--- config.mk ---
export PLATFORM = asap7
export DESIGN_NAME = ser_frame_counter
export DESIGN_NICKNAME = d
export VERILOG_FILES = /design/src/rtl/ser_frame_counter.sv
export SDC_FILE = /design/constraint.sdc
export NUM_CORES = 1
export LEC_CHECK = 0
export ABC_AREA = 1
export BUFFER_PORTS_ARGS = -buffer_cell BUFx2_ASAP7_75t_R
export CAP_MARGIN = 25
export CORE_ASPECT_RATIO = 2
export CORE_MARGIN = 3
export CORE_UTILIZATION = 55
export CORNER = TC
export DETAILED_ROUTE_END_ITERATION = 16
export GPL_TIMING_DRIVEN = 0
export PLACE_DENSITY = 0.78
export SYNTH_ARGS = -nofsm -noshare
export SYNTH_HDL_FRONTEND = slang
export SYNTH_SLANG_ARGS = --single-unit
--- constraint.sdc ---
# times in ps, capacitances in fF
create_clock -name clk -period 680 [get_ports clk]
set_clock_uncertainty 15 [all_clocks]
set_input_delay 0 -clock clk [delete_from_list [all_inputs] [get_ports clk]]
set_output_delay 0 -clock clk [all_outputs]
set_load 3 [all_outputs]
--- src/rtl/ser_frame_counter.sv ---
// ser_frame_counter: deframes start/data/stop serial frames, counting good and bad frames.
// Define SER_FRAME_PARITY_EN to insert an even-parity bit between the data bits and the stop bit.
module ser_frame_counter #(
   parameter int DATA_W = 8,
   parameter int CNT_W  = 8
) (
   input  logic              clk,
   input  logic              rst,
   input  logic              en,
   input  logic              clr,
   input  logic              serIn,
   output logic              serOutValid,
   output logic [DATA_W-1:0] data,
   output logic [CNT_W-1:0]  nt,
   output logic              frameErr,
   output logic [CNT_W-1:0]  errCnt,
   output logic              busy
);
   localparam int BW = DATA_W > 1 ? $clog2(DATA_W) : 1;
   localparam logic [BW-1:0] LAST = BW'(DATA_W - 1);
   localparam logic [CNT_W-1:0] CMAX = '1;
`ifdef SER_FRAME_PARITY_EN
   typedef enum logic [1:0] {IDLE, DATA, PARITY, STOP} state_t;
   localparam state_t AFTER_DATA = PARITY;
`else
   typedef enum logic [1:0] {IDLE, DATA, STOP} state_t;
   localparam state_t AFTER_DATA = STOP;
`endif
   state_t state_q, state_d;
   logic [BW-1:0] bit_cnt_q, bit_cnt_d;
   logic [DATA_W-1:0] sh_q, sh_d, data_q, data_d;
   logic [CNT_W-1:0] nt_q, nt_d, err_cnt_q, err_cnt_d;
   logic valid_q, valid_d, ferr_q, ferr_d, par_err_q, par_err_d, good;
   always_comb begin
      state_d   = state_q;
      bit_cnt_d = bit_cnt_q;
      sh_d      = sh_q;
      data_d    = data_q;
      nt_d      = nt_q;
      err_cnt_d = err_cnt_q;
      par_err_d = par_err_q;
      valid_d   = 1'b0;
      ferr_d    = 1'b0;
`ifdef SER_FRAME_PARITY_EN
      good      = serIn && !par_err_q;
`else
      good      = serIn;
`endif
      case (state_q)
         IDLE: if (en && !serIn) begin
            state_d   = DATA;
            bit_cnt_d = '0;
         end
         DATA: if (!en) state_d = IDLE;
         else begin
            sh_d[bit_cnt_q] = serIn;
            bit_cnt_d       = bit_cnt_q + 1'b1;
            if (bit_cnt_q == LAST) state_d = AFTER_DATA;
         end
`ifdef SER_FRAME_PARITY_EN
         PARITY: if (!en) state_d = IDLE;
         else begin
            par_err_d = ^{sh_q, serIn};
            state_d   = STOP;
         end
`endif
         STOP: begin
            state_d = IDLE;
            if (en && good) begin
               data_d  = sh_q;
               valid_d = 1'b1;
               nt_d    = nt_q == CMAX ? nt_q : nt_q + 1'b1;
            end else if (en) begin
               ferr_d    = 1'b1;
               err_cnt_d = err_cnt_q == CMAX ? err_cnt_q : err_cnt_q + 1'b1;
            end
         end
         default: state_d = IDLE;
      endcase
      // clear wins over a same-edge increment
      if (clr) begin
         nt_d      = '0;
         err_cnt_d = '0;
      end
   end
   always_ff @(posedge clk or posedge rst) begin
      if (rst) begin
         state_q   <= IDLE;
         bit_cnt_q <= '0;
         sh_q      <= '0;
         data_q    <= '0;
         nt_q      <= '0;
         err_cnt_q <= '0;
         par_err_q <= 1'b0;
         valid_q   <= 1'b0;
         ferr_q    <= 1'b0;
      end else begin
         state_q   <= state_d;
         bit_cnt_q <= bit_cnt_d;
         sh_q      <= sh_d;
         data_q    <= data_d;
         nt_q      <= nt_d;
         err_cnt_q <= err_cnt_d;
         par_err_q <= par_err_d;
         valid_q   <= valid_d;
         ferr_q    <= ferr_d;
      end
   end
   assign serOutValid = valid_q;
   assign frameErr    = ferr_q;
   assign data        = data_q;
   assign nt          = nt_q;
   assign errCnt      = err_cnt_q;
   assign busy        = state_q != IDLE;
endmodule

Word-level counts from Yosys, hierarchy flattened
Index checks and enable logic that the tools add are counted.
- add/sub/neg operators: 3
- magnitude comparators: 2
- eq/ne operators: 11
- multiplexer cells: 24
- reduce and logical (&&, ||, !) cells: 16
- operator list (cell ; number):
    $mux 8 ; 9
    $add 8x1->8 const B ; 2
    $eq 8x8->1 const B ; 2
    $ne 2x2->1 const B ; 5
    $reduce_bool 2->1 ; 5
    $bwmux 8 ; 1
    $mux 1 ; 6
    $mux 2 ; 3
    $mux 3 ; 2
    $pmux 3 s2 ; 1
    $reduce_and 2->1 ; 3
    $reduce_and 3->1 ; 2
    $lt 3x4->1 const B ; 1
    $pmux 2 s2 ; 1
    $reduce_and 4->1 ; 1
    $add 3x1->3 const B ; 1
    $demux 1 s3 ; 1
    $eq 3x3->1 const B ; 1
    $ge 3x1->1 const B ; 1
    $logic_and 1x1->1 ; 3
    $ne 3x3->1 const B ; 1
    $eq 2x1->1 const B ; 1
    $eq 2x2->1 const B ; 1
    $logic_not 2->1 ; 1
    $logic_not 1->1 ; 1
- bits in registers: 39
- bits of input ports: 5
- output and inout bits: 27
- word-level logic and storage cells: 64

Depth between registers and ports, before layout
Gate-level depths: netlist of run 1.
- depth in word-level cells: 6
- mapped depth: 8
- mapped depth without buffers: 8

Least setup slack after synthesis of run 1
No wires, ideal clock.
- path type: register -> register
- from: reg state_q[1]
- to: reg nt_q[4] (netlist: nt[4])
- setup time: 23.7 ps
- arrival time: 213.8 ps
- required time: 641.3 ps
- path slack: 427.6 ps
- cell stages (with the launch flop): 8
- path buffers: 0
- clock period less this slack: 252.4 ps
- cells stage by stage: DFFASRHQNx1 > INVx2 > NAND2x1 > NOR2x2 > OAI21x1 > NOR2x1 > NAND2x1 > NAND2x1
- cells in the longest elaborated chain, start to end: 3
- ends and longest elaborated chain (item ; line ; source):
    from (decl) ; 29 ; state_t state_q, state_d;
    from (signal assigned) ; 98 ; state_q <= state_d;
    $eq 2x2->1 ; 49 ; case (state_q)
    $reduce_bool 2->1 (no line) ; n/a ;
    $reduce_and 3->1 (no line) ; n/a ;
    to (signal assigned) ; 102 ; nt_q <= nt_d;
    to (decl) ; 32 ; logic [CNT_W-1:0] nt_q, nt_d, err_cnt_q, err_cnt_d;
No other way between the ends.
A chain may end at the register's enable or synchronous reset.

Final worst setup path of run 1
Same ends and word-level chain as after synthesis.

==> flow_summary_export.csv, run 1 <==
group,metric,value,unit
timing,finalSetupTns,0,ps
timing,final_critical_path_setup_slack,404,ps
worst_setup_path,setup.worst_path.start_class,"flip-flop",
power,power_per_cell_area,3200,nW/um^2
yosys,ys_seq_area_share,46.0,%
yosys,adder_cell_share_of_the_synthesized_area,0,%
power,power.share.clock,29.1,%
timing,worst_margin_pin_slew,86.7,ps
power,power.net_switching,0.0000445,W
worst_setup_path,reg2reg_to,"nt[4]",
layout,drive_above_1_share,26.8,%
place,io_buffer_count,30,
place,post-place-ws,406,ps
cts,post-cts-setup-buffer-count,0,
power,power.combinational.fraction,24.3,%
worst_setup_path,critical_path.max_fanout,9,
worst_setup_path,required,701,ps
worst_setup_path,critical_path_class,"flip-flop to flip-flop",
cts,cts_htree_levels,2,
worst_setup_path,startpoint,"state_q[1]",
layout,antenna_diode_count,0,
global_route,grt_pass1_vias,2033,
worst_setup_path,crit_slowest_cell,"DFFASRHQNx1_ASAP7_75t_R",
die,die-width,11.4,um
routing,drt_pre_antenna_iters,3,
die,core_area,56.3,sq um
power,swShare,34.3,%
layout,layout.cells.most_common_list,"BUFx2_ASAP7_75t_R, INVx1_ASAP7_75t_R, DFFASRHQNx1_ASAP7_75t_R, TIEHIx1_ASAP7_75t_R, NAND2x1_ASAP7_75t_R",
yosys,yosysWarnings,1,
die,design.portCount,32,
cts,cts_tree,"built",
timing,hold-worst-slack,7.28,ps
die,initial_core_util,57.1,%
cts,number_of_buffers_added_by_the_clock_tree_synthesis_step,5,
routing,totalWireLength,617,um
cts,cts-hold-fix-buffers,17,
global_route,global_route.usage.total,3.97,%
cts,postCtsResizedCells,0,
routing,final_antenna_violating_net_count,0,
timing,min_period_over_period,40.5,%
worst_setup_path,worstReg2RegStart,"state_q[1]",
yosys,yosys.area_share.xor_xnor,3.99,%
cts,clk_pin_slew,34,ps
power,pwr-share-seq,46.5,%
routing,number_of_design_rule_violations_left_by_the_first_detailed_router_iteration,44,
yosys,fraction_of_the_mapped_netlist_area_in_simple_logic_gates,26.1,%
timing,fmax,3630,MHz
global_route,grt_start_max_net_pins,17,
timing,fin_crit,276,ps
yosys,synth.distinct_cells,23,
power,vdd.ir_drop.worst,1800,uV
yosys,synth_comb_area_leader,"simple AND/OR/NAND/NOR gates",
place,dpl.hpwl,494,um
global_route,grt_pass1_wl,991,um
timing,slew-limit-headroom,72.9,%
timing,maxSlewViolCount,0,
routing,num_vias,2149,
timing,hold_viol,0,
outcome,run_status,"completed",
worst_setup_path,critPathCapture,"nt[4]",
place,gp_congestion,0.502,
routing,routedWlPerCell,1.52,um
routing,post_drt_via_cell_ratio,5.29,
yosys,syn-instance-count,233,
worst_setup_path,rrSetupSlack,404,ps
die,design.die.area,192,sq um
worst_setup_path,max_incr_delay_on_cp,84,ps
layout,postLayoutCoreUtil,72.2,%
yosys,synth-compound-area-share,15.9,%
cts,cts_num_sinks,39,
cts,clockRootBuffer,"BUFx2_ASAP7_75t_R",
cts,clk-insertion-delay-late,54,ps
global_route,total_overflow_reported_by_the_global_router,0,
power,p_leak,28.0,nW
yosys,post_synth_instance_area,32.1,sq um
layout,layout.cell_area.non_filler,40.6,sq um
worst_setup_path,cp_top_family,"simple AND/OR/NAND/NOR gates",
layout,leading_cell_type_in_the_layout_fill_and_taps_excluded,"BUFx2_ASAP7_75t_R",
timing,finalSetupViolCount,0,
timing,rsz0062_at_grt,"no",
cts,cts_buffer_depth,2,
run,maxCapViolations,0,
routing,number_of_drc_violations_after_detailed_routing,0,
yosys,syn_area_per_cell,0.138,sq um
worst_setup_path,cp.depth,7,
worst_setup_path,most_frequent_cp_cell,"NAND2x1_ASAP7_75t_R",
layout,syn_to_final_growth,26.4,%
place,dpl-instance-area,38.7,sq um
die,core.rowCount,39,
power,power.internal,0.0000853,W
min_path,holdCritPathClass,"input port to async pin",
worst_setup_path,cp_cell_sequence,"INVx2, NAND2x1, NOR2x2, OAI21x1, NOR2x1, NAND2x1, NAND2x1",
worst_setup_path,nature_of_the_critical_path_endpoint,"flip-flop",
layout,finalNetCount,332,
die,dieHeight,16.8,um
worst_setup_path,cp.buffers_inverters,1,
worst_setup_path,worst_ep_arrival_time,297,ps
worst_setup_path,rr_worst_depth,7,
yosys,postSynthRegisterBits,39,
## final cells by class
type | count | area, sq um
fillers | 293 | 15.7
flip-flops and latches | 39 | 14.8
multi-input cells | 141 | 14.8
repair buffers | 49 | 3.83
well taps | 78 | 2.27
inverters | 47 | 2.13
tie cells | 39 | 1.71
clock buffers | 8 | 0.714
plain buffers | 5 | 0.394
## cells in the mapped netlist (all sizes together)
cell type  instances  area [sq um]
AND2               7         0.612
AND3               3         0.262
AO21              16          1.40
AOI21              7         0.816
AOI211             4         0.700
AOI22              2         0.292
BUF                5         0.394
DFFASRHQN         39          14.8
INV               47          2.13
NAND2             35          3.12
NAND3              9          1.44
NOR2              31          2.77
OA21               5         0.510
OA211              1         0.117
OAI21             11          1.28
OR3                2         0.175
TIEHI              1        0.0437
XOR2               8          1.28
## metrics by stage
step,instances,power (W)
2_1_floorplan,271,0.0000859
3_3_place_gp,379,0.0000902
3_5_place_dp,381,0.0000912
4_1_cts,406,0.000131
5_1_grt,406,0.000135
6_report,406,0.000130
## registers in the layout, indices dropped and copies added (netlist names)
register,flops
errCnt,8
frameErr,1
bit_cnt_q,3
data,8
sh_q,8
nt,8
state_q,2
serOutValid,1
## per-layer routing
metal	vias up	wire, um	global-route usage, %
M7	-	0	0
M6	0	0	0
M5	0	20	1.41
M4	26	42	1.38
M3	99	365	9.40
M2	1163	188	6.82
M1	861	-	-
## cells by family after synthesis
| family | after synthesis |
|---|---|
| buffers and inverters | 52 |
| DFF | 39 |
| and+or+nand+nor | 87 |
| xor gates and xnor gates | 8 |
| AOI/OAI and AO/OA | 46 |
| other | 1 |
## worst register-to-register path, delay by kind of cell (launching register included)
family	cells	stage delay [ps]
buf+inv	1	18
simple gates	5	98
compound gates	1	44
flops	1	84
## power groups by stage
stage / Clock (W) / Combinational [W] / Sequential (W)
floorplan: 0 / 0.0000243 / 0.0000615
global placement: 0 / 0.0000280 / 0.0000621
detailed placement: 0 / 0.0000291 / 0.0000621
CTS: 0.0000388 / 0.0000316 / 0.0000605
global route: 0.0000410 / 0.0000333 / 0.0000608
finish: 0.0000378 / 0.0000316 / 0.0000604
## worst min-delay path by stage
| stage | end | slack, ps | depth (start not counted) |
|---|---|---|---|
| after floorplan | sh_q[7] | -7 | 1 |
| after global placement | sh_q[7] | 22 | 2 |
| after detailed placement | data[7] | 9 | 2 |
| after CTS | state_q[1] | 5 | 6 |
| after global routing | nt[0] | 5 | 6 |
| final | state_q[1] | 7 | 6 |
Power figures use the tool's default switching activity.
==> inputs of run 2 (changes only) <==
Settings changed: ABC_AREA 1 to 0.
Clock period 680 ps to 261 ps, I/O delays scaled along.
==> run 2 against run 1 <==
Final cell count is 6.2% lower. Sequential share of layout area is 2.1 points higher. Combinational power grew to 3.2 times the previous value. Total power grew to 2.9 times the previous value. Critical path depth is 1 lower. Count of clock-buffer cells in the layout is 1 lower. Design area is 5.6% lower. Register-to-register slack worse by 400 ps. Die area is 5.2% lower. The run now ends with negative setup slack unresolved. Critical endpoint is now nt[7]. Global-route usage is 0.37 points higher. Non-clock buffer count is 12 higher. Flip-flop and latch count stayed put.
==> flow_summary_export.csv, run 2 <==
group,metric,value,unit
worst_setup_path,worst_ep_arrival_time,283,ps
worst_setup_path,nature_of_the_critical_path_endpoint,"flip-flop",
routing,dr_wl_m4,29,um
worst_setup_path,setup.worst_path.start_class,"flip-flop",
routing,number_of_drc_violations_after_detailed_routing,0,
global_route,grt_start_max_net_pins,17,
place,io_buffer_count,30,
place,gp_congestion,0.527,
routing,post_drt_via_cell_ratio,5.75,
layout,antenna_diode_count,0,
cts,cts_buffer_depth,2,
yosys,ys_async_sr_fraction,100,%
yosys,portion_of_synthesized_cell_area_occupied_by_the_leading_cell_type,50.7,%
place,post-place-ws,-11.6,ps
timing,min_period_over_period,100,%
yosys,postSynthRegisterBits,39,
routing,wl_m2,184,um
die,initial_core_util,57.5,%
timing,rsz0062_at_grt,"yes",
worst_setup_path,critical_path.max_fanout,7,
yosys,yosysWarnings,1,
die,core.rowCount,37,
yosys,synth_ff_type,"DFFASRHQNx1_ASAP7_75t_R",
yosys,post_synth_most_frequent_cells,"DFFASRHQNx1_ASAP7_75t_R, INVx1_ASAP7_75t_R, OA21x2_ASAP7_75t_R, NAND2x1_ASAP7_75t_R, OR3x1_ASAP7_75t_R",
power,vdd.ir_drop.worst,6640,uV
die,die-width,11.1,um
yosys,synth.distinct_cells,26,
timing,fmax,3830,MHz
power,total_power,0.000381,W
timing,hold-worst-slack,7.68,ps
global_route,total_overflow_reported_by_the_global_router,0,
die,core_area,50.7,sq um
place,dpl-instance-area,35.5,sq um
power,power_per_cell_area,9920,nW/um^2
routing,m3WireLength,388,um
routing,final_antenna_violating_net_count,0,
run,maxCapViolations,0,
cts,number_of_buffers_added_by_the_clock_tree_synthesis_step,5,
cts,clockRootBuffer,"BUFx2_ASAP7_75t_R",
layout,fill_cells,292,
timing,slew-limit-headroom,77.7,%
place,dpl.hpwl,483,um
timing,fin_crit,261,ps
yosys,synth.top_cells.by_area,"DFFASRHQNx1_ASAP7_75t_R, OA21x2_ASAP7_75t_R, INVx1_ASAP7_75t_R",
die,design.portCount,32,
layout,drive_above_1_share,36.5,%
timing,maxSlewViolCount,0,
routing,drt_pre_antenna_iters,3,
global_route,global_route.usage.total,4.34,%
yosys,post-synth-top-area-cell,"DFFASRHQNx1_ASAP7_75t_R",
die,dieHeight,16.3,um
outcome,violations,"negative setup slack",
timing,final_critical_path_setup_slack,-0.415,ps
layout,finalNetCount,311,
layout,layout.cell_area.non_filler,38.4,sq um
routing,num_vias,2191,
yosys,post-synth-top-count-cell,"DFFASRHQNx1_ASAP7_75t_R",
yosys,syn_area_per_cell,0.142,sq um
layout,layout.cells.most_common_list,"BUFx2_ASAP7_75t_R, DFFASRHQNx1_ASAP7_75t_R, TIEHIx1_ASAP7_75t_R, INVx1_ASAP7_75t_R, OA21x2_ASAP7_75t_R",
yosys,post_synth_instance_area,29.1,sq um
cts,cts_tree,"built",
routing,totalWireLength,631,um
layout,fin_cells,381,
power,p_leak,29.5,nW
cts,cts_num_sinks,39,
worst_setup_path,required,282,ps
cts,clk_pin_slew,36,ps
cts,clk-insertion-delay-late,54,ps
routing,routedWlPerCell,1.66,um
timing,worst_margin_pin_slew,71.3,ps
layout,syn_to_final_growth,31.6,%
layout,leading_cell_type_in_the_layout_fill_and_taps_excluded,"BUFx2_ASAP7_75t_R",
cts,cts_htree_levels,2,
min_path,holdCritPathClass,"input port to flip-flop",
global_route,grt_pass1_vias,2084,
routing,number_of_design_rule_violations_left_by_the_first_detailed_router_iteration,68,
worst_setup_path,critical_path_class,"flip-flop to flip-flop",
die,design.die.area,182,sq um
timing,finalSetupViolCount,1,
outcome,run_status,"complete, but fails checks",
place,place_inst,349,
timing,hold_viol,0,
global_route,grt_pass1_wl,1000,um
yosys,ys_seq_area_share,50.7,%
yosys,syn-instance-count,205,
==> run 2: path summary, 6_finish.rpt <==
kind | depth (start not counted) | endpoint | slack [ps] | startpoint
max | 6 | nt[7] | -0.4 | state_q[0]
min in group asynchronous | 7 | errCnt[2] | 13 | rst
min reg2reg | 1 | nt[7] | 52 | nt[7]
min | 5 | frameErr | 8 | en
max in group asynchronous | 8 | data[7] | 165 | rst
max reg2reg | 6 | nt[7] | -0.4 | state_q[0]
==> run 2: layout make-up <==
type | instances | area [sq um] | share of cell area (%)
timing repair buffer | 57 | 4.52 | 11.8
tie | 39 | 1.71 | 4.45
tap | 74 | 2.16 | 5.63
inverter | 38 | 1.71 | 4.45
buffer | 9 | 0.744 | 1.94
clock buffer | 7 | 0.744 | 1.94
multi-input combinational | 117 | 11.9 | 31.1
clock inverter | 1 | 0.0729 | 0.190
sequential | 39 | 14.8 | 38.5
==> run 2: kinds of logic (layout without fill, tap and decap cells) <==
kind of cell	Yosys count	after routing	synth area share (%)
other cells	1	39	0.150
flops	39	39	50.7
compound gates	43	43	16.6
buf+inv	48	112	8.65
simple gates	74	74	23.9
==> run 2: report_power, final <==
group	leakage (nW)	total (W)	internal (W)	switching, W
clock	0.964	0.000108	0.0000498	0.0000586
combinational	22.5	0.000102	0.0000456	0.0000561
sequential	6.01	0.000170	0.000153	0.0000178
==> run 2: through the flow <==
stage / TNS (ps) / util (%)
final: -0.415 / 75.6
after global routing: -21.5 / 75.6
after CTS: -4.20 / 75.3
after detailed placement: -48.5 / 70.0
after global placement: -40.9 / 69.3
after floorplan: 0 / -
==> run 2: routing by layer <==
layer  track usage [%]  share of wire, %  vias to the layer above
M7                   0                 0                        -
M6                   0                 0                        0
M4                1.15               4.6                       26
M3                10.7                61                      112
M5                1.57               4.4                        0
M2                7.15                29                     1205
M1                   -                 -                      848
==> run 2: critical path, stage by stage, from the launching register on <==
cell,delay [ps]
DFFASRHQNx1_ASAP7_75t_R,78
NAND2x2_ASAP7_75t_R,19
BUFx3_ASAP7_75t_R,24
OR4x1_ASAP7_75t_R,39
BUFx6f_ASAP7_75t_R,23
OR3x1_ASAP7_75t_R,31
AOI21x1_ASAP7_75t_R,13
==> run 2: timing repair <==
item,4_1_cts,5_1_grt
endpoints found under the setup margin,17,12
hold buffers,14,0
resized for setup,2,2
pin swaps,2,6
setup buffers,9,2
endpoints found under the hold margin,47,0
==> inputs of run 3 (changes only) <==
Settings changed: HOLD_SLACK_MARGIN set to 3.0, PLACE_DENSITY 0.78 to 0.74.
==> run 3 against run 2 <==
Fmax grew 1.4%. Critical path depth decreased by 2. Worst hold slack got worse by 0.40 ps. The run now ends clean. Combinational power about the same. Critical path type unchanged.
==> flow_summary_export.csv, run 3 (synthesis results as in run 2) <==
group,metric,value,unit
layout,regArea,14.8,sq um
global_route,total_overflow_reported_by_the_global_router,0,
timing,min_period_over_period,98.8,%
timing,hold_viol,0,
cts,clk-insertion-delay-late,56,ps
die,design.die.area,182,sq um
layout,fill_cells,291,
global_route,grt_pass1_vias,2128,
die,core_area,50.7,sq um
cts,clockRootBuffer,"BUFx2_ASAP7_75t_R",
timing,fin_crit,258,ps
worst_setup_path,worst_ep_arrival_time,286,ps
cts,cts_htree_levels,2,
layout,antenna_diode_count,0,
place,io_buffer_count,30,
die,initial_core_util,57.5,%
layout,leading_cell_type_in_the_layout_fill_and_taps_excluded,"BUFx2_ASAP7_75t_R",
timing,fmax,3880,MHz
run,maxCapViolations,0,
layout,finalNetCount,315,
timing,maxSlewViolCount,0,
timing,finalSetupViolCount,0,
timing,worst_margin_pin_slew,71.8,ps
layout,postLayoutCoreUtil,75.8,%
cts,cts_tree,"built",
routing,number_of_design_rule_violations_left_by_the_first_detailed_router_iteration,43,
worst_setup_path,critical_path.max_fanout,8,
routing,number_of_drc_violations_after_detailed_routing,0,
worst_setup_path,rr_worst_depth,4,
min_path,min_delay_path_depth,6,
timing,final_critical_path_setup_slack,3.12,ps
power,vdd.ir_drop.worst,4780,uV
worst_setup_path,required,289,ps
routing,drt_pre_antenna_iters,3,
cts,number_of_buffers_added_by_the_clock_tree_synthesis_step,5,
routing,final_antenna_violating_net_count,0,
worst_setup_path,nature_of_the_critical_path_endpoint,"flip-flop",
routing,routedWlPerCell,1.69,um
place,post-place-ws,-8.98,ps
place,dpl.hpwl,472,um
routing,num_vias,2246,
cts,clk_pin_slew,38,ps
global_route,grt_start_max_net_pins,17,
global_route,global_route.usage.total,4.35,%
layout,syn_to_final_growth,32.0,%
timing,slew-limit-headroom,77.6,%
outcome,run_status,"completed",
die,core.rowCount,37,
layout,layout.cells.most_common_list,"BUFx2_ASAP7_75t_R, DFFASRHQNx1_ASAP7_75t_R, TIEHIx1_ASAP7_75t_R, INVx1_ASAP7_75t_R, OA21x2_ASAP7_75t_R",
die,dieHeight,16.3,um
worst_setup_path,critical_path_class,"flip-flop to flip-flop",
die,design.portCount,32,
power,p_leak,29.9,nW
cts,cts_num_sinks,39,
min_path,holdCritPathClass,"input port to flip-flop",
global_route,grt_pass1_wl,1020,um
cts,cts_buffer_depth,2,
routing,totalWireLength,649,um
die,die-width,11.1,um
routing,post_drt_via_cell_ratio,5.83,
worst_setup_path,setup.worst_path.start_class,"flip-flop",
layout,drive_above_1_share,37.3,%
place,gp_congestion,0.507,
power,power_per_cell_area,9350,nW/um^2
layout,area_of_the_multi_input_gates,11.9,sq um
[run 3: worst paths after layout]
| path | from | endpoint | slack (ps) |
|---|---|---|---|
| worst max-delay path | errCnt[4] | errCnt[4] | 3 |
| worst min-delay path | serIn | frameErr | 7 |
| worst max register to register | errCnt[4] | errCnt[4] | 3 |
| worst min register to register | nt[7] | nt[7] | 50 |
| max in group asynchronous | rst | nt[5] | 160 |
| min in group asynchronous | rst | errCnt[1] | 14 |
[run 3: per-stage QoR]
step | setup TNS [ps] | hold WS [ps] | instances | cell area [sq um] | total power, W
after global routing | -0.634 | 4.32 | 385 | 38.5 | 0.000372
after floorplan | 0 | 6.55 | 243 | 30.8 | 0.000254
after global placement | -35.8 | 11.5 | 347 | 35.2 | 0.000269
after detailed placement | -40.0 | 11.8 | 349 | 35.5 | 0.000271
after CTS | 0 | 6.44 | 379 | 37.9 | 0.000359
final | 0 | 7.28 | 385 | 38.5 | 0.000359
[run 3: what timing repair did]
action,CTS,global route
setup buffers,8,5
pin swaps,1,3
hold buffers,14,1
endpoints found under the setup margin,16,4
hold endpoints to repair,49,1
resized for setup,3,2
[run 3: cell type report]
type	count	share of cell area (%)
Clock inverter	3	0.607
Clock buffer	5	0.948
Multi-Input combinational cell	117	30.9
Timing Repair Buffer	60	12.4
Inverter	38	4.44
Sequential cell	39	38.4
Buffer	10	2.24
Tie cell	39	4.44
Tap cell	74	5.61
[run 3: where the power goes]
| group | internal (W) | total [W] | switching, W |
|---|---|---|---|
| Combinational | 0.0000454 | 0.000102 | 0.0000564 |
| Sequential | 0.000152 | 0.000170 | 0.0000172 |
| Clock | 0.0000246 | 0.0000879 | 0.0000634 |
[run 3: critical path, cell delays in order (launching register included)]
cell	delay [ps]
DFFASRHQNx1_ASAP7_75t_R	70
OR5x1_ASAP7_75t_R	60
NOR2x1_ASAP7_75t_R	43
OR3x1_ASAP7_75t_R	31
AND3x1_ASAP7_75t_R	25
[run 3: metal layers]
layer,wire length (um),track usage (%),up-vias
M7,0,0,-
M4,36,1.08,31
M2,192,7.50,1247
M6,0,0,0
M1,-,-,856
M5,28,1.59,0
M3,391,10.5,112
